==> config.mk <==
export PLATFORM = ihp-sg13g2
export DESIGN_NAME = int_to_fpu
export DESIGN_NICKNAME = d
export VERILOG_FILES = /design/src/rtl/fpu_pkg.sv /design/src/rtl/lzc32.sv /design/src/rtl/int_to_fpu.sv
export SDC_FILE = /design/constraint.sdc
export NUM_CORES = 1
export LEC_CHECK = 0
export ABC_AREA = 1
export BUFFER_PORTS_ARGS = -buffer_cell sg13g2_buf_2
export CELL_PAD_IN_SITES_DETAIL_PLACEMENT = 1
export CELL_PAD_IN_SITES_GLOBAL_PLACEMENT = 2
export CORE_MARGIN = 18
export CORE_UTILIZATION = 38
export DETAILED_ROUTE_END_ITERATION = 6
export PLACE_DENSITY_LB_ADDON = 0.12
export RECOVER_POWER = 50
export SYNTH_ARGS = -nofsm -noshare
export SYNTH_HDL_FRONTEND = slang
export SYNTH_HIERARCHICAL = 1
export SYNTH_SLANG_ARGS = --single-unit
==> constraint.sdc <==
create_clock -name clock100KHz -period 2.35 [get_ports clock100KHz]
set_input_delay 0.235 -clock clock100KHz [delete_from_list [all_inputs] [get_ports clock100KHz]]
set_output_delay 0.235 -clock clock100KHz [all_outputs]
set_load 0.01 [all_outputs]
==> src/rtl/fpu_pkg.sv <==
// Shared FPU definitions: float field widths, exponent bias/limits,
// one-hot status codes and the int_to_fpu state encoding.
package fpu_pkg;
  localparam int EXP_W    = 6;
  localparam int FRAC_W   = 25;
  localparam int EXP_BIAS = 31;
  localparam int EXP_MAX  = 63;

  localparam logic [3:0] ST_EXACT     = 4'b0001;
  localparam logic [3:0] ST_INEXACT   = 4'b0010;
  localparam logic [3:0] ST_OVERFLOW  = 4'b0100;
  localparam logic [3:0] ST_UNDERFLOW = 4'b1000;

  typedef enum logic [1:0] {
    S_IDLE  = 2'd0,
    S_ABS   = 2'd1,
    S_NORM  = 2'd2,
    S_ROUND = 2'd3
  } i2f_state_t;
endpackage

==> src/rtl/lzc32.sv <==
// 32-bit leading-zero counter.
//   din : operand
//   cnt : number of leading zeros (32 when din == 0)
module lzc32 (
  input  logic [31:0] din,
  output logic [5:0]  cnt
);
  // Ascending scan: the highest set bit is the last to write cnt.
  always_comb begin
    cnt = 6'd32;
    for (int i = 0; i < 32; i++)
      if (din[i]) cnt = 6'(31 - i);
  end
endmodule

==> src/rtl/int_to_fpu.sv <==
// Integer to float encoder: converts a signed 32-bit integer into
// {sign, exp[5:0], frac[24:0]} (hidden 1, bias EXP_BIAS) with the FPU
// one-hot status code. Multi-cycle FSM IDLE -> ABS -> NORM -> ROUND.
//   clock100KHz : clock
//   reset       : synchronous, active-high
//   int_in      : operand, captured when start is accepted in IDLE
//   start       : launch a conversion (ignored while busy)
//   busy        : conversion in flight
//   done        : one-cycle pulse, data_out/status_out valid
//   data_out    : result, held until the next result
//   status_out  : 0001 exact, 0010 inexact, 0100 overflow, 1000 underflow
// Optional macro INT_TO_FPU_FAST_NORM_EN: single-cycle normalisation via
// a leading-zero counter instead of one shift per cycle.
module int_to_fpu #(
  parameter int EXP_BIAS = 31,
  parameter int INT_W    = 32
) (
  input  logic             clock100KHz,
  input  logic             reset,
  input  logic [INT_W-1:0] int_in,
  input  logic             start,
  output logic             busy,
  output logic             done,
  output logic [31:0]      data_out,
  output logic [3:0]       status_out
);
  import fpu_pkg::*;

  localparam logic [EXP_W-1:0] EXP_TOP = EXP_W'(EXP_BIAS + INT_W - 1);
  localparam logic [EXP_W:0]   EXP_OVF = (EXP_W+1)'(EXP_MAX);

  i2f_state_t state, state_nxt;

  logic [INT_W-1:0] op_q;
  logic [31:0]      mag_q;
  logic [EXP_W-1:0] exp_q;
  logic             sign_q;

  // Round half-up; a carry out of the fraction bumps the exponent and
  // leaves the low FRAC_W bits at zero.
  logic [FRAC_W:0]  frac_sum;
  logic [EXP_W:0]   exp_rnd;
  logic             inexact;

  always_comb begin
    frac_sum = {1'b0, mag_q[30:6]} + {{FRAC_W{1'b0}}, mag_q[5]};
    exp_rnd  = {1'b0, exp_q} + {{EXP_W{1'b0}}, frac_sum[FRAC_W]};
    inexact  = |mag_q[5:0];
  end

`ifdef INT_TO_FPU_FAST_NORM_EN
  logic [5:0] lz;
  lzc32 u_lzc (.din(mag_q), .cnt(lz));
`endif

  // State register
  always_ff @(posedge clock100KHz) begin
    if (reset) state <= S_IDLE;
    else       state <= state_nxt;
  end

  // Next state. A zero magnitude is retired from NORM so the zero result
  // lands one edge after ABS, like a k=0 normalisation step.
  always_comb begin
    state_nxt = state;
    case (state)
      S_IDLE:  if (start) state_nxt = S_ABS;
      S_ABS:   state_nxt = S_NORM;
`ifdef INT_TO_FPU_FAST_NORM_EN
      S_NORM:  state_nxt = (mag_q == '0) ? S_IDLE : S_ROUND;
`else
      S_NORM:  if (mag_q == '0)  state_nxt = S_IDLE;
               else if (mag_q[31]) state_nxt = S_ROUND;
`endif
      S_ROUND: state_nxt = S_IDLE;
      default: state_nxt = S_IDLE;
    endcase
  end

  // Outputs decoded from state
  always_comb begin
    busy = (state != S_IDLE);
  end

  // Datapath and registered results
  always_ff @(posedge clock100KHz) begin
    if (reset) begin
      op_q       <= '0;
      mag_q      <= '0;
      exp_q      <= '0;
      sign_q     <= 1'b0;
      done       <= 1'b0;
      data_out   <= '0;
      status_out <= '0;
    end else begin
      done <= 1'b0;
      case (state)
        S_IDLE: if (start) op_q <= int_in;
        S_ABS: begin
          sign_q <= op_q[INT_W-1];
          // 0x80000000 negates to itself, which is the correct magnitude.
          mag_q  <= op_q[INT_W-1] ? 32'(-op_q) : 32'(op_q);
          exp_q  <= EXP_TOP;
        end
        S_NORM: begin
          if (mag_q == '0) begin
            data_out   <= '0;
            status_out <= ST_EXACT;
            done       <= 1'b1;
          end else begin
`ifdef INT_TO_FPU_FAST_NORM_EN
            mag_q <= mag_q << lz;
            exp_q <= exp_q - lz;
`else
            if (!mag_q[31]) begin
              mag_q <= mag_q << 1;
              exp_q <= exp_q - 1'b1;
            end
`endif
          end
        end
        S_ROUND: begin
          if (exp_rnd >= EXP_OVF) begin
            data_out   <= '0;
            status_out <= ST_OVERFLOW;
          end else if (exp_rnd == '0) begin
            data_out   <= '0;
            status_out <= ST_UNDERFLOW;
          end else begin
            data_out   <= {sign_q, exp_rnd[EXP_W-1:0], frac_sum[FRAC_W-1:0]};
            status_out <= inexact ? ST_INEXACT : ST_EXACT;
          end
          done <= 1'b1;
        end
        default: ;
      endcase
    end
  end
endmodule
==> ihp-sg13g2_excerpts/config.mk <==
# From ihp-sg13g2/config.mk (excerpt)
# The design's config.mk overrides what is set with ?=.
export DONT_USE_CELLS += \
sg13g2_lgcp_1 \
sg13g2_sighold \
sg13g2_slgcp_1 \
sg13g2_dfrbp_2
export MIN_ROUTING_LAYER    ?= Metal2
export MAX_ROUTING_LAYER    ?= Metal5
==> ihp-sg13g2_excerpts/tech.lef <==
# From ihp-sg13g2/lef/sg13g2_tech.lef (excerpt)
LAYER Metal1
  TYPE ROUTING ;
  DIRECTION HORIZONTAL ;
  PITCH 0.42 ;
  WIDTH 0.16 ;
END Metal1
LAYER Metal2
  TYPE ROUTING ;
  DIRECTION VERTICAL ;
  PITCH 0.48 ;
  WIDTH 0.20 ;
END Metal2
LAYER Metal3
  TYPE ROUTING ;
  DIRECTION HORIZONTAL ;
  PITCH 0.42 ;
  WIDTH 0.20 ;
END Metal3
LAYER Metal4
  TYPE ROUTING ;
  DIRECTION VERTICAL ;
  PITCH 0.48 ;
  WIDTH 0.20 ;
END Metal4
LAYER Metal5
  TYPE ROUTING ;
  DIRECTION HORIZONTAL ;
  PITCH 0.42 ;
  WIDTH 0.20 ;
END Metal5
# From ihp-sg13g2/lef/sg13g2_stdcell.lef (excerpt)
SITE CoreSite
  CLASS CORE ;
  SIZE 0.48 BY 3.78 ;
END CoreSite
==> ihp-sg13g2_excerpts/setRC.tcl <==
# From ihp-sg13g2/setRC.tcl (excerpt)
# Resistance in kohm and capacitance in pF, per um of wire. Final timing uses extracted values instead.
set_layer_rc -layer Metal2 -resistance 2.53519E-03 -capacitance 1.69121E-04
set_layer_rc -layer Metal3 -resistance 1.54329E-03 -capacitance 1.82832E-04
set_layer_rc -layer Metal4 -resistance 6.31424E-04 -capacitance 1.66454E-04
set_layer_rc -layer Metal5 -resistance 6.84051E-04 -capacitance 8.57431E-05
set_wire_rc -signal -resistance 2.07259E-03 -capacitance 1.73072E-04
set_wire_rc -clock -resistance 2.48603E-03 -capacitance 1.44812E-04
==> ihp-sg13g2_excerpts/cells.lib <==
/* Excerpt of the cell library that the flow read, with its values unchanged. Cells: for some kinds
   of gate, the type with the most instances after synthesis (run 1). It also covers part of the
   worst setup path after synthesis (run 1). Some of that path's arcs have their delay table, in
   full. Further tables are examples, with their first few index points only. Other cells,
   attributes and tables are omitted. */
/* ihp-sg13g2/lib/sg13g2_stdcell_typ_1p20V_25C.lib */
library (sg13g2_stdcell_typ_1p20V_25C) {
  delay_model : table_lookup;
  capacitive_load_unit (1,pf);
  leakage_power_unit : "1pW";
  time_unit : "1ns";
  voltage_unit : "1V";
  nom_temperature : 25;
  nom_voltage : 1.2;
  operating_conditions (sg13g2_stdcell_typ_1p20V_25C) {
    process : 1;
    temperature : 25;
    voltage : 1.2;
  }
  power_lut_template (POWER_7x7ds1) {
    variable_1 : input_transition_time;
    variable_2 : total_output_net_capacitance;
  }
  lu_table_template (TIMING_DELAY_7x7ds1) {
    variable_1 : input_net_transition;
    variable_2 : total_output_net_capacitance;
  }
  power_lut_template (passive_POWER_7x1ds1) {
    variable_1 : input_transition_time;
  }
  cell (sg13g2_a21oi_1) {
    area : 9.072;
    cell_leakage_power : 114.477;
    pin (Y) {
      direction : "output";
      function : "!((A1*A2)+B1)";
      internal_power () {
        related_pin : "B1";
        rise_power (POWER_7x7ds1) {
          index_1 ("0.0186, 0.0966, 0.174");
          index_2 ("0.001, 0.0234");
          values ( \
            "0.00220478, 0.00264468", \
            "0.00214634, 0.00240001", \
            "0.00229774, 0.00232475" \
          );
        }
      }
    }
    pin (A1) {
      direction : "input";
      capacitance : 0.00301392;
    }
    pin (A2) {
      direction : "input";
      capacitance : 0.00304949;
    }
    pin (B1) {
      direction : "input";
      capacitance : 0.00287829;
    }
  }
  cell (sg13g2_dfrbpq_1) {
    area : 48.9888;
    cell_leakage_power : 510.516;
    pin (Q) {
      direction : "output";
      function : "IQ";
    }
    pin (CLK) {
      direction : "input";
      capacitance : 0.00276968;
      internal_power () {
        rise_power (passive_POWER_7x1ds1) {
          index_1 ("0.0186, 0.0966, 0.174");
          values ( \
            "0.0110468, 0.0106605, 0.0106869" \
          );
        }
      }
    }
    pin (D) {
      direction : "input";
      capacitance : 0.00141962;
    }
    pin (RESET_B) {
      direction : "input";
      capacitance : 0.00508666;
    }
    ff (IQ,IQN) {
      clear : "RESET_B'";
      clocked_on : "CLK";
      next_state : "D";
    }
  }
  cell (sg13g2_inv_1) {
    area : 5.4432;
    cell_leakage_power : 63.0032;
    pin (Y) {
      direction : "output";
      function : "!(A)";
    }
    pin (A) {
      direction : "input";
      capacitance : 0.00286745;
    }
  }
  cell (sg13g2_nand3_1) {
    area : 9.072;
    cell_leakage_power : 87.1848;
    pin (Y) {
      direction : "output";
      function : "!(A*B*C)";
    }
    pin (A) {
      direction : "input";
      capacitance : 0.00287977;
    }
    pin (B) {
      direction : "input";
      capacitance : 0.00300949;
    }
    pin (C) {
      direction : "input";
      capacitance : 0.00297917;
    }
  }
  cell (sg13g2_nand4_1) {
    area : 10.8864;
    pin (Y) {
      direction : "output";
      function : "!(A*B*C*D)";
      timing () {
        related_pin : "A";
        timing_sense : negative_unate;
        timing_type : combinational;
        cell_fall (TIMING_DELAY_7x7ds1) {
          index_1 ("0.0186, 0.0966, 0.174, 0.3294, 0.6408, 1.263, 2.5074");
          index_2 ("0.001, 0.0234, 0.039, 0.0648, 0.108, 0.18, 0.3");
          values ( \
            "0.0571422, 0.23621, 0.358715, 0.560983, 0.899797, 1.46363, 2.40448", \
            "0.0832838, 0.269501, 0.392465, 0.595222, 0.934148, 1.49842, 2.43911", \
            "0.101703, 0.302745, 0.426483, 0.629321, 0.968394, 1.53301, 2.47339", \
            "0.128065, 0.362824, 0.492718, 0.69756, 1.03638, 1.60097, 2.54196", \
            "0.166688, 0.458366, 0.607765, 0.829731, 1.17673, 1.74079, 2.68016", \
            "0.222943, 0.598115, 0.783269, 1.04512, 1.43144, 2.02012, 2.9652", \
            "0.306275, 0.798252, 1.03454, 1.36326, 1.83016, 2.50546, 3.51282" \
          );
        }
      }
    }
    pin (A) {
      direction : "input";
      capacitance : 0.00287103;
    }
    pin (B) {
      direction : "input";
      capacitance : 0.00301034;
    }
    pin (C) {
      direction : "input";
      capacitance : 0.00302907;
    }
    pin (D) {
      direction : "input";
      capacitance : 0.00299934;
    }
  }
  cell (sg13g2_nor2_2) {
    area : 10.8864;
    pin (Y) {
      direction : "output";
      function : "!(A+B)";
      timing () {
        related_pin : "B";
        timing_sense : negative_unate;
        timing_type : combinational;
        cell_rise (TIMING_DELAY_7x7ds1) {
          index_1 ("0.0186, 0.0966, 0.174, 0.3294, 0.6408, 1.263, 2.5074");
          index_2 ("0.001, 0.0234, 0.039, 0.0648, 0.108, 0.18, 0.3");
          values ( \
            "0.0310609, 0.0993172, 0.144975, 0.219761, 0.344584, 0.552478, 0.899323", \
            "0.0515849, 0.133242, 0.179925, 0.255235, 0.380412, 0.588677, 0.935714", \
            "0.062146, 0.161613, 0.212425, 0.289809, 0.415365, 0.623506, 0.970105", \
            "0.0767924, 0.204997, 0.266687, 0.354271, 0.486423, 0.696637, 1.04305", \
            "0.0960221, 0.26652, 0.346924, 0.456857, 0.612191, 0.839146, 1.19266", \
            "0.121341, 0.34647, 0.454533, 0.599503, 0.797765, 1.07213, 1.46405", \
            "0.153764, 0.45101, 0.594452, 0.790402, 1.05603, 1.41106, 1.90204" \
          );
        }
      }
    }
    pin (A) {
      direction : "input";
      capacitance : 0.00580332;
    }
    pin (B) {
      direction : "input";
      capacitance : 0.00560432;
    }
  }
  cell (sg13g2_o21ai_1) {
    area : 9.072;
    cell_leakage_power : 126.64;
    pin (Y) {
      direction : "output";
      function : "!((A1+A2)*B1)";
      timing () {
        related_pin : "A2";
        timing_sense : negative_unate;
        timing_type : combinational;
        cell_rise (TIMING_DELAY_7x7ds1) {
          index_1 ("0.0186, 0.0966, 0.174, 0.3294, 0.6408, 1.263, 2.5074");
          index_2 ("0.001, 0.0234, 0.039, 0.0648, 0.108, 0.18, 0.3");
          values ( \
            "0.0584838, 0.216364, 0.323736, 0.501108, 0.797254, 1.29094, 2.11355", \
            "0.0878974, 0.251992, 0.359716, 0.537206, 0.834034, 1.32767, 2.1505", \
            "0.108542, 0.286795, 0.394957, 0.572486, 0.869307, 1.3633, 2.186", \
            "0.138326, 0.351492, 0.466028, 0.646014, 0.942668, 1.43697, 2.25916", \
            "0.182284, 0.454787, 0.590403, 0.787454, 1.09313, 1.58775, 2.4096", \
            "0.246029, 0.602823, 0.773941, 1.01491, 1.36082, 1.8818, 2.7062", \
            "0.341258, 0.812032, 1.03885, 1.34698, 1.78162, 2.39048, 3.28783" \
          );
        }
      }
    }
    pin (A1) {
      direction : "input";
      capacitance : 0.00337155;
    }
    pin (A2) {
      direction : "input";
      capacitance : 0.0033406;
    }
    pin (B1) {
      direction : "input";
      capacitance : 0.00320963;
    }
  }
}
## Word level (Yosys, flattened, before mapping)

Index checks and enable logic that the tools add are counted.

| word-level totals | value |
|---|---|
| register bits | 110 |
| input bits | 35 |
| output and inout port bits | 38 |
| word-level logic and storage cells | 56 |

| operators by class | value |
|---|---|
| $add $sub $neg | 4 |
| order comparisons | 1 |
| equality and inequality tests | 8 |
| mux-type cells | 22 |
| reductions and logical operators | 12 |

Operators by type and width:

| operator | number |
|---|---|
| $mux 32 | 6 |
| $pmux 32 s2 | 2 |
| $logic_not 32->1 | 1 |
| $neg 32->32 | 1 |
| $add 25x1->26 | 1 |
| $mux 4 | 3 |
| $mux 6 | 2 |
| $pmux 6 s2 | 1 |
| $mux 2 | 4 |
| $ne 2x2->1 const B | 4 |
| $pmux 2 s4 | 1 |
| $pmux 4 s2 | 1 |
| $reduce_and 2->1 | 4 |
| $add 6x1->7 | 1 |
| $ge 7x6->1 const B | 1 |
| $logic_not 7->1 | 1 |
| $reduce_bool 2->1 | 3 |
| $reduce_or 6->1 | 1 |
| $sub 6x1->6 const B | 1 |
| $eq 2x2->1 const B | 2 |
| $ne 3x3->1 const B | 1 |
| $reduce_and 3->1 | 1 |
| $eq 2x1->1 const B | 1 |
| $logic_not 2->1 | 1 |
| other kinds (2) | 2 |

## Logic depth before layout (Yosys ltp)

Gate-level depths: netlist (run 1).

| logic depth | value |
|---|---|
| depth after elaboration | 6 |
| mapped depth | 18 |
| depth with buffers taken out | 15 |

## Worst setup path after synthesis (run 1)

OpenSTA, ideal clock, no wires.

| timing | value |
|---|---|
| kind | flip-flop to flip-flop |
| start point | register mag_q[5] |
| end point | register data_out[21] |
| library setup time | 127 ps |
| data arrival time | 1,923 ps |
| required time | 2,223 ps |
| path slack | 300 ps |
| stages on the path, launching flop included | 18 |
| path buffers | 4 |
| clock period less this slack | 2,050 ps |
| cells stage by stage | dfrbpq_1 -> buf_8 -> nand3_1 -> nor3_2 -> nand4_1 -> nor3_2 -> nand4_1 -> buf_4 -> nor3_2 -> nand4_1 -> nor2_2 -> xnor2_1 -> nor2_2 -> nand2_2 -> buf_8 -> nand2_2 -> buf_8 -> o21ai_1 |

| on the way | value |
|---|---|
| word-level cells in the longest chain between the ends | 6 |
| elaborated cells on any way between the ends | 10 |
| those cells by class | add/sub (2); order compare (1); eq/ne (1); mux (3); reduce/logical (3) |

Ends and longest elaborated chain:

| item | RTL line | RTL |
|---|---|---|
| from (decl) | int_to_fpu.sv:35 | `logic [31:0] mag_q;` |
| from (signal assigned) | int_to_fpu.sv:102 | `mag_q <= op_q[INT_W-1] ? 32'(-op_q) : 32'(op_q);` |
| from (signal assigned) | int_to_fpu.sv:116 | `mag_q <= mag_q << 1;` |
| branches (longest 6 deep; another with $add 25x1->26) | n/a |  |
| to (signal assigned) | int_to_fpu.sv:130 | `data_out <= {sign_q, exp_rnd[EXP_W-1:0], frac_sum[FRAC_W-1:0]};` |
| to (decl) | int_to_fpu.sv:24 | `output logic [31:0] data_out,` |

Parallel ways; which one is timed is not known.
A chain may end at the register's enable or synchronous reset.

## Final worst setup path (run 1)

| timing | value |
|---|---|
| start point | register op_q[0] |
| end point | register mag_q[25] |

| on the way | value |
|---|---|
| word-level cells in the longest chain between the ends | 3 |

Ends and longest elaborated chain:

| item | RTL line | RTL |
|---|---|---|
| from (decl) | int_to_fpu.sv:34 | `logic [INT_W-1:0] op_q;` |
| from (signal assigned) | int_to_fpu.sv:98 | `S_IDLE: if (start) op_q <= int_in;` |
| $neg 32->32 | int_to_fpu.sv:102 |  |
| $mux 32 | int_to_fpu.sv:102 |  |
| $pmux 32 s2 | int_to_fpu.sv:97 | `case (state)` |

No other way between the ends.

## Use of the excerpt's cells after synthesis (run 1)

Instances and area:

| cell | number | area of all instances (um^2) |
|---|---|---|
| a21oi_1 | 125 | 1,134.0 |
| dfrbpq_1 | 110 | 5,388.8 |
| o21ai_1 | 99 | 898.1 |
| inv_1 | 83 | 451.8 |
| nand3_1 | 67 | 607.8 |
| nand4_1 | 13 | 141.5 |
| nor2_2 | 8 | 87.1 |
| types not in the excerpt (22) | 246 | 2,467.4 |
| all cells | 751 | 11,176.5 |

## Slew, load and delay along the worst setup path after synthesis (run 1)

OpenSTA, ideal clock, no wires.

| launch | value |
|---|---|
| kind | flip-flop to flip-flop |
| launch clock arrival | 0.0000 ns |

Arcs:

| cell | arc | transitions | input transition (ns) | fanout | output load (pF) | arc delay (ns) | arrival at the output (ns) |
|---|---|---|---|---|---|---|---|
| dfrbpq_1 | CLK->Q | rise->rise | 0.0000 | 1 | 0.0087 | 0.1698 | 0.1698 |
| buf_8 | A->X | rise->rise | 0.0467 | 6 | 0.0237 | 0.0784 | 0.2482 |
| nand3_1 | A->Y | rise->fall | 0.0266 | 3 | 0.0133 | 0.1222 | 0.3704 |
| nor3_2 | C->Y | fall->rise | 0.1359 | 3 | 0.0110 | 0.1252 | 0.4956 |
| nand4_1 | A->Y | rise->fall | 0.1200 | 3 | 0.0133 | 0.1938 | 0.6893 |
| nor3_2 | C->Y | fall->rise | 0.1880 | 4 | 0.0111 | 0.1371 | 0.8264 |
| nand4_1 | A->Y | rise->fall | 0.1278 | 1 | 0.0036 | 0.1126 | 0.9390 |
| buf_4 | A->X | fall->fall | 0.0931 | 6 | 0.0218 | 0.1128 | 1.0518 |
| nor3_2 | C->Y | fall->rise | 0.0338 | 5 | 0.0169 | 0.1233 | 1.1751 |
| nand4_1 | A->Y | rise->fall | 0.1418 | 2 | 0.0083 | 0.1576 | 1.3327 |
| nor2_2 | B->Y | fall->rise | 0.1419 | 1 | 0.0051 | 0.0747 | 1.4073 |
| xnor2_1 | B->Y | rise->rise | 0.0605 | 2 | 0.0088 | 0.1104 | 1.5178 |
| nor2_2 | B->Y | rise->fall | 0.1074 | 2 | 0.0083 | 0.0566 | 1.5744 |
| nand2_2 | A->Y | fall->rise | 0.0371 | 1 | 0.0087 | 0.0369 | 1.6113 |
| buf_8 | A->X | rise->rise | 0.0339 | 9 | 0.0318 | 0.0754 | 1.6867 |
| nand2_2 | A->Y | rise->fall | 0.0299 | 4 | 0.0179 | 0.0690 | 1.7557 |
| buf_8 | A->X | fall->fall | 0.0776 | 10 | 0.0315 | 0.1020 | 1.8577 |
| o21ai_1 | A2->Y | fall->rise | 0.0292 | 1 | 0.0014 | 0.0654 | 1.9231 |

| at the end point | value |
|---|---|
| data arrival time | 1.9231 ns |
| required time | 2.2232 ns |
| path slack | 0.3001 ns |

==> results of run 1 <==
## synth_stat cells, types with 2 or more instances
library cell and instances:
a21oi_1 125, dfrbpq_1 110, o21ai_1 99, inv_1 83, nand3_1 67, nand2_1 63, buf_1 37, nor2_1 27
xnor2_1 18, nor3_1 17, a221oi_1 13, nand4_1 13, nand3b_1 12, nor3_2 9, buf_8 8, nand2b_1 8
nor2_2 8, nand2_2 7, a22oi_1 6, buf_4 5, nor4_1 5, nor2b_1 3, inv_2 2
## power breakdown
group	switching, uW	internal, uW	total [uW]
Clock	538	1020	1560
Combinational	715	389	1100
Sequential	171	2890	3060
Total	1420	4300	5730
## per-layer routing
metal	vias up	GRT usage, %	wire [um]	part of all wire, %
Metal1	3074	-	-	-
Metal2	2575	18.59	13210	53
Metal3	40	13.01	11390	46
Metal4	0	0	162	0.65
Metal5	-	0	0	0
## flip-flops by register name, summed over array words and instances, names as in the netlist
register and count:
exp_q 6, status_out 4, sign_q 1, mag_q 32
data_out 32, done 1, state 2, op_q 32
## path summary, 6_finish.rpt
check                   start          end  cells past startpoint
setup / recovery      op_q[0]    mag_q[25]                     15
hold reg to reg   data_out[7]  data_out[7]                      2
hold / removal      int_in[8]      op_q[8]                      3
setup reg to reg      op_q[0]    mag_q[25]                     15
## tightest hold or removal path: cells and delay by family
kind,cells,cell delay [ps]
compound gates,2,110
buf+inv,1,60
## layout make-up
cell class | count | share of cell area [%]
sequential | 110 | 39.53
multi-input combinational | 504 | 35.23
timing repair buffer | 181 | 10.38
tie | 110 | 5.849
clock buffer | 17 | 5.490
inverter | 85 | 3.443
clock inverter | 2 | 0.07976
## repair_timing
action                     4_1_cts  5_1_grt
resized for setup                0       16
setup buffers                    0       35
setup endpoints to repair        0       42
## stage by stage
step / instances / TNS [ps] / utilization [%]
floorplan: 860 / 0 / -
global placement: 955 / 0 / 43.50
detailed placement: 955 / 0 / 43.50
CTS: 974 / 0 / 46.11
global route: 1009 / -1159 / 46.96
finish: 1009 / 0 / 46.96
## cells by family after synthesis
logic type / Yosys count
AND/OR/NAND/NOR: 241
XOR/XNOR: 18
flip-flops: 110
other: 1
buffers and inverters: 136
AO/OA/AOI/OAI: 245
==> impl_metrics.py, run 1 <==
metrics = {
    "run_status": {
        "status": "complete, but fails checks",
        "violations": "fanout limit",
    },
    "clock_tree": {
        "root_buffer": "buf_8",
        "cts_tree": "built",
        "cts_num_sinks": 110,
        "cts_max_level": 4,
        "clk_latency_ps": 300,
        "clk_pin_slew_ps": 30,
        "holdBufCountCts": 0,
        "cts_buffers": 17,
        "clock_path_buffers": 2,
    },
    "cells_and_area": {
        "layout-drive-gt1-share_pct": 9.713,
        "fill_cells": 2107,
        "layout_commonest_cell": "buf_1",
        "seqCellArea_sq_mm": 0.005396,
        "final_cell_area_sq_mm": 0.01365,
        "layout.nets": 1044,
        "final_cell_mix": "buf_1 (141), a21oi_1 (122), tiehi (110)",
        "multiInputGateArea_sq_mm": 0.004808,
        "areaGrowthSynthToFinish_pct": 22.13,
        "diodes": 0,
    },
    "drt": {
        "drt-wirelength-per-cell_um": 24.54,
        "num_vias": 5689,
        "ant_nets": 0,
        "drt_iter0_markers": 235,
        "via_per_inst": 5.638,
        "drc": 0,
        "drt_wl_total_mm": 24.76,
        "drtPass1Iterations": 4,
    },
    "worst_setup_path": {
        "critPathTopFamily": "simple AND/OR/NAND/NOR gates",
        "worst_path_max_delay_cell": "dfrbpq_2",
        "required_ps": 2530,
        "timing.critical_path.buf_inv": 1,
        "crit_path_start_kind": "register",
        "path_cells": "nor2_2, nand4_1, nor2_2, nand3_1, nor3_2, nand3_1, nor3_2, nand3_1, nor2_2, nor2_2, buf_1, a21oi_2, nand2b_1, nand3_1, a21oi_1",
        "crit_path_end_kind": "register",
        "critPathMaxStageDelay_ps": 200,
        "crit_fanout": 6,
        "r2r_slack_ps": 50,
        "critical_path_class": "reg2reg",
        "cp.arrival_ps": 2480,
    },
    "sta": {
        "finalClockSkew_ps": 6.313,
        "tightest_slew_ps": 248.6,
        "fin_crit_sh_pct": 97.92,
        "relSlewSlack_pct": 90.08,
        "fin_crit_ps": 2301,
        "rsz0062_at_grt": "true",
        "setup_viol": 0,
        "drv_fanout": 1,
        "hold_violations": 0,
        "drv_slew": 0,
        "setup_slack_ps": 48.94,
        "max_freq_ghz": 0.4346,
        "holdWs_ps": 140.6,
    },
    "global_routing": {
        "track_usage_pct": 7.764,
        "grt_overflow": 0,
        "grt_pass1_wl_mm": 38.67,
        "antenna_found_initial": 0,
        "grt_max_degree": 17,
        "grt_pass1_vias": 5991,
    },
    "logic_synthesis": {
        "synth-seq-cells": 110,
        "synthMuxAreaShare_pct": 0,
        "synth_top_cell_by_area": "dfrbpq_1",
        "syn-cell-area_sq_mm": 0.01118,
        "dominantRegCellSynth": "dfrbpq_1",
        "syn_inst": 751,
        "yosys.area_share.simple_pct": 19.64,
        "synth.area.top_cells": "dfrbpq_1 (48%), a21oi_1 (10%), o21ai_1 (8.0%), nand3_1 (5.4%), nand2_1 (4.1%)",
        "synth_compound_area_share_pct": 20.70,
        "yosysSeqAreaShare_pct": 48.22,
        "synth.distinct_cells": 29,
        "yosysWarnings": 3,
        "yosys.area.top_type_share_pct": 48.22,
        "synth_xor_area_share_pct": 2.338,
        "synth.avg_cell_area_sq_um": 14.88,
        "synth_comb_area_leader": "compound AO/OA/AOI/OAI gates",
    },
    "floorplanning": {
        "pin_count": 73,
        "fp.dieH_um": 207.5,
        "initial_core_util_pct": 38.45,
        "n_tap_cell": 0,
        "die-area_sq_mm": 0.04306,
        "core-area_sq_mm": 0.02907,
        "fp-row-count": 45,
        "die_x_um": 207.5,
    },
    "place": {
        "hpwl_mm": 20.09,
        "place.gp.congestion": 0.5159,
        "post-place-ws_ps": 60.85,
        "dpl-instance-area_sq_mm": 0.01264,
        "numPortBuffers": 72,
    },
    "job": {
        "drv_cap": 0,
    },
    "worst_hold_path": {
        "hp-class": "in2reg",
    },
    "power_and_ir_drop": {
        "p_per_area_mw_per_mm2": 419.6,
        "peakVddDrop_v": 0.01104,
        "finalPower_uw": 5727,
        "leakage_uw": 0.9221,
    },
}
Power figures use the tool's default switching activity.
==> run 2: changes to the inputs <==
- ABC_AREA: 1 -> unset
- CORE_UTILIZATION: 38 -> 39
- CTS_CLUSTER_SIZE: unset -> 6
- clock period: 2.35 -> 2.2 ns (I/O delays scaled with it)
==> impl_metrics.py, run 2 <==
metrics = {
    "run_status": {
        "status": "complete, but fails checks",
        "violations": "fanout limit",
    },
    "logic_synthesis": {
        "syn-cell-area_sq_mm": 0.01206,
        "synth_top_cell_by_area": "dfrbpq_1",
        "synth.avg_cell_area_sq_um": 15.40,
        "yosys.area.top_type_share_pct": 44.69,
        "yosysSeqAreaShare_pct": 44.69,
        "yosysMostFrequentCell": "dfrbpq_1",
        "synth.area.top_cells": "dfrbpq_1 (45%), nand2_1 (6.4%), a21oi_1 (5.9%), o21ai_1 (5.0%), a22oi_1 (4.4%)",
        "dominantRegCellSynth": "dfrbpq_1",
        "synth.distinct_cells": 36,
        "yosysWarnings": 3,
        "syn_inst": 783,
        "synth_common_cells": "dfrbpq_1 (110), nand2_1 (107), a21oi_1 (79)",
        "synth-seq-cells": 110,
    },
    "cells_and_area": {
        "reg_top3": "data_out (32), mag_q (32), op_q (32)",
        "layout_commonest_cell": "buf_1",
        "areaGrowthSynthToFinish_pct": 13.81,
        "layout-drive-gt1-share_pct": 6.141,
        "diodes": 0,
        "multiInputGateArea_sq_mm": 0.005380,
        "layout.nets": 1012,
        "final_cell_mix": "buf_1 (112), dfrbpq_1 (110), tiehi (110)",
        "final_cell_area_sq_mm": 0.01373,
        "seqCellArea_sq_mm": 0.005389,
        "fill_cells": 2205,
    },
    "floorplanning": {
        "die_x_um": 211.9,
        "die-area_sq_mm": 0.04488,
        "n_tap_cell": 0,
        "pin_count": 73,
        "fp.dieH_um": 211.9,
        "fp-row-count": 46,
        "initial_core_util_pct": 39.59,
        "core-area_sq_mm": 0.03046,
    },
    "sta": {
        "max_freq_ghz": 0.5087,
        "fin_crit_ps": 1966,
        "finalClockSkew_ps": 7.679,
        "drv_fanout": 1,
        "relSlewSlack_pct": 80.21,
        "tightest_slew_ps": 496.3,
        "holdWs_ps": 85.96,
        "hold_violations": 0,
        "finalSetupTns_ps": 0,
        "rsz0062_at_grt": "false",
        "drv_slew": 0,
        "fin_crit_sh_pct": 89.36,
        "setup_viol": 0,
    },
    "clock_tree": {
        "clock_path_buffers": 2,
        "cts_max_level": 4,
        "clk_pin_slew_ps": 30,
        "clk_latency_ps": 310,
        "cts_buffers": 17,
        "cts_setup_buffers": 0,
        "root_buffer": "buf_8",
        "cts_num_sinks": 110,
        "cts-resized-gates": 0,
        "holdBufCountCts": 0,
        "cts_tree": "built",
    },
    "drt": {
        "drc": 0,
        "drt_wl_total_mm": 26.15,
        "dr_wl_metal3_mm": 12.16,
        "num_vias": 5857,
        "drt_iter0_markers": 250,
        "metal2Wirelength_mm": 13.48,
        "ant_nets": 0,
        "drtPass1Iterations": 4,
        "drt-wirelength-per-cell_um": 26.76,
        "dr_wl_metal4_um": 488,
        "via_per_inst": 5.995,
    },
    "worst_setup_path": {
        "cp.arrival_ps": 2140,
        "crit_path_end_kind": "register",
        "worst_path_max_delay_cell": "nand4_1",
        "crit_fanout": 8,
        "critical_path_class": "reg2reg",
        "timing.critical_path.buf_inv": 2,
        "path_cells": "nor4_1, nand4_1, nor3_2, o21ai_1, buf_1, buf_1, o21ai_1, a21oi_1",
        "required_ps": 2380,
        "crit_path_start_kind": "register",
        "critPathTopFamily": "simple AND/OR/NAND/NOR gates",
        "critPathMaxStageDelay_ps": 350,
    },
    "worst_hold_path": {
        "hp-class": "in2reg",
    },
    "power_and_ir_drop": {
        "leakage_uw": 1.005,
        "peakVddDrop_v": 0.03146,
        "switching_share_pct": 20.27,
        "p_sw_uw": 1061,
        "p_clk_share_pct": 31.9,
        "p_per_area_mw_per_mm2": 381.3,
        "p_int_uw": 4172,
        "pwr-share-seq_pct": 56.9,
        "power_frac_comb_pct": 11.2,
    },
    "global_routing": {
        "antenna_found_initial": 0,
        "grt_max_degree": 17,
        "grt_pass1_vias": 6258,
        "grt_overflow": 0,
        "track_usage_pct": 7.869,
        "grt_pass1_wl_mm": 40.98,
    },
    "place": {
        "numPortBuffers": 72,
        "hpwl_mm": 21.19,
        "dpl-instance-area_sq_mm": 0.01303,
        "place.gp.congestion": 0.5109,
    },
    "job": {
        "drv_cap": 0,
    },
}
==> run 2: per-layer routing <==
layer   track usage (%)  part of all wire [%]  vias up
Metal5                0                 0.050        -
Metal1                -                     -     3074
Metal3            13.15                    47       93
Metal4           0.1878                   1.9        4
Metal2            18.75                    52     2686
==> run 2: power groups by stage <==
| stage | registers [uW] | logic (uW) | clock network (uW) |
|---|---|---|---|
| 2_1_floorplan | 2930 | 528 | 0 |
| 3_3_place_gp | 3000 | 571 | 0 |
| 3_5_place_dp | 3010 | 588 | 0 |
| 4_1_cts | 2980 | 592 | 1710 |
| 5_1_grt | 2990 | 666 | 1780 |
| 6_report | 2980 | 588 | 1670 |
==> run 2: worst paths after layout <==
path	start	end	slack, ps	depth (start not counted)
max reg2reg	mag_q[18]	mag_q[15]	230	8
max	mag_q[18]	mag_q[15]	230	8
min	int_in[24]	op_q[24]	90	3
min reg2reg	status_out[2]	status_out[2]	310	1
==> run 2: layout make-up <==
cell class                      instances  area share (%)
Sequential cell                       110           39.26
Tie cell                              110           5.816
Multi-Input combinational cell        545           39.19
Inverter                               45           1.785
Timing Repair Buffer                  148           8.407
Clock buffer                           17           5.459
Clock inverter                          2         0.07931
==> run 2: through the flow <==
step	utilization [%]	setup slack, ps	std cells	total power (uW)
2_1_floorplan	-	750.1	892	3455
4_1_cts	45.28	276.9	977	5283
3_5_place_dp	42.79	271.0	958	3593
6_report	45.06	234.2	977	5234
5_1_grt	45.06	84.90	977	5438
3_3_place_gp	42.79	415.1	958	3568
==> run 2: worst register-to-register path: cells and delay by family (launching register included) <==
family | cells | stage delay, ps
buffers and inverters | 2 | 370
flip-flops | 1 | 250
AO/OA/AOI/OAI | 3 | 370
AND/OR/NAND/NOR | 3 | 860
==> run 2: logic make-up after synthesis <==
group                     after synthesis  synth area share (%)
AOI/OAI and AO/OA                     210                 17.12
xor gates and xnor gates               49                 5.898
buffers and inverters                 127                 10.65
DFF                                   110                 44.69
muxes                                   7                 1.053
other                                   1               0.06019
and+or+nand+nor                       279                 20.52
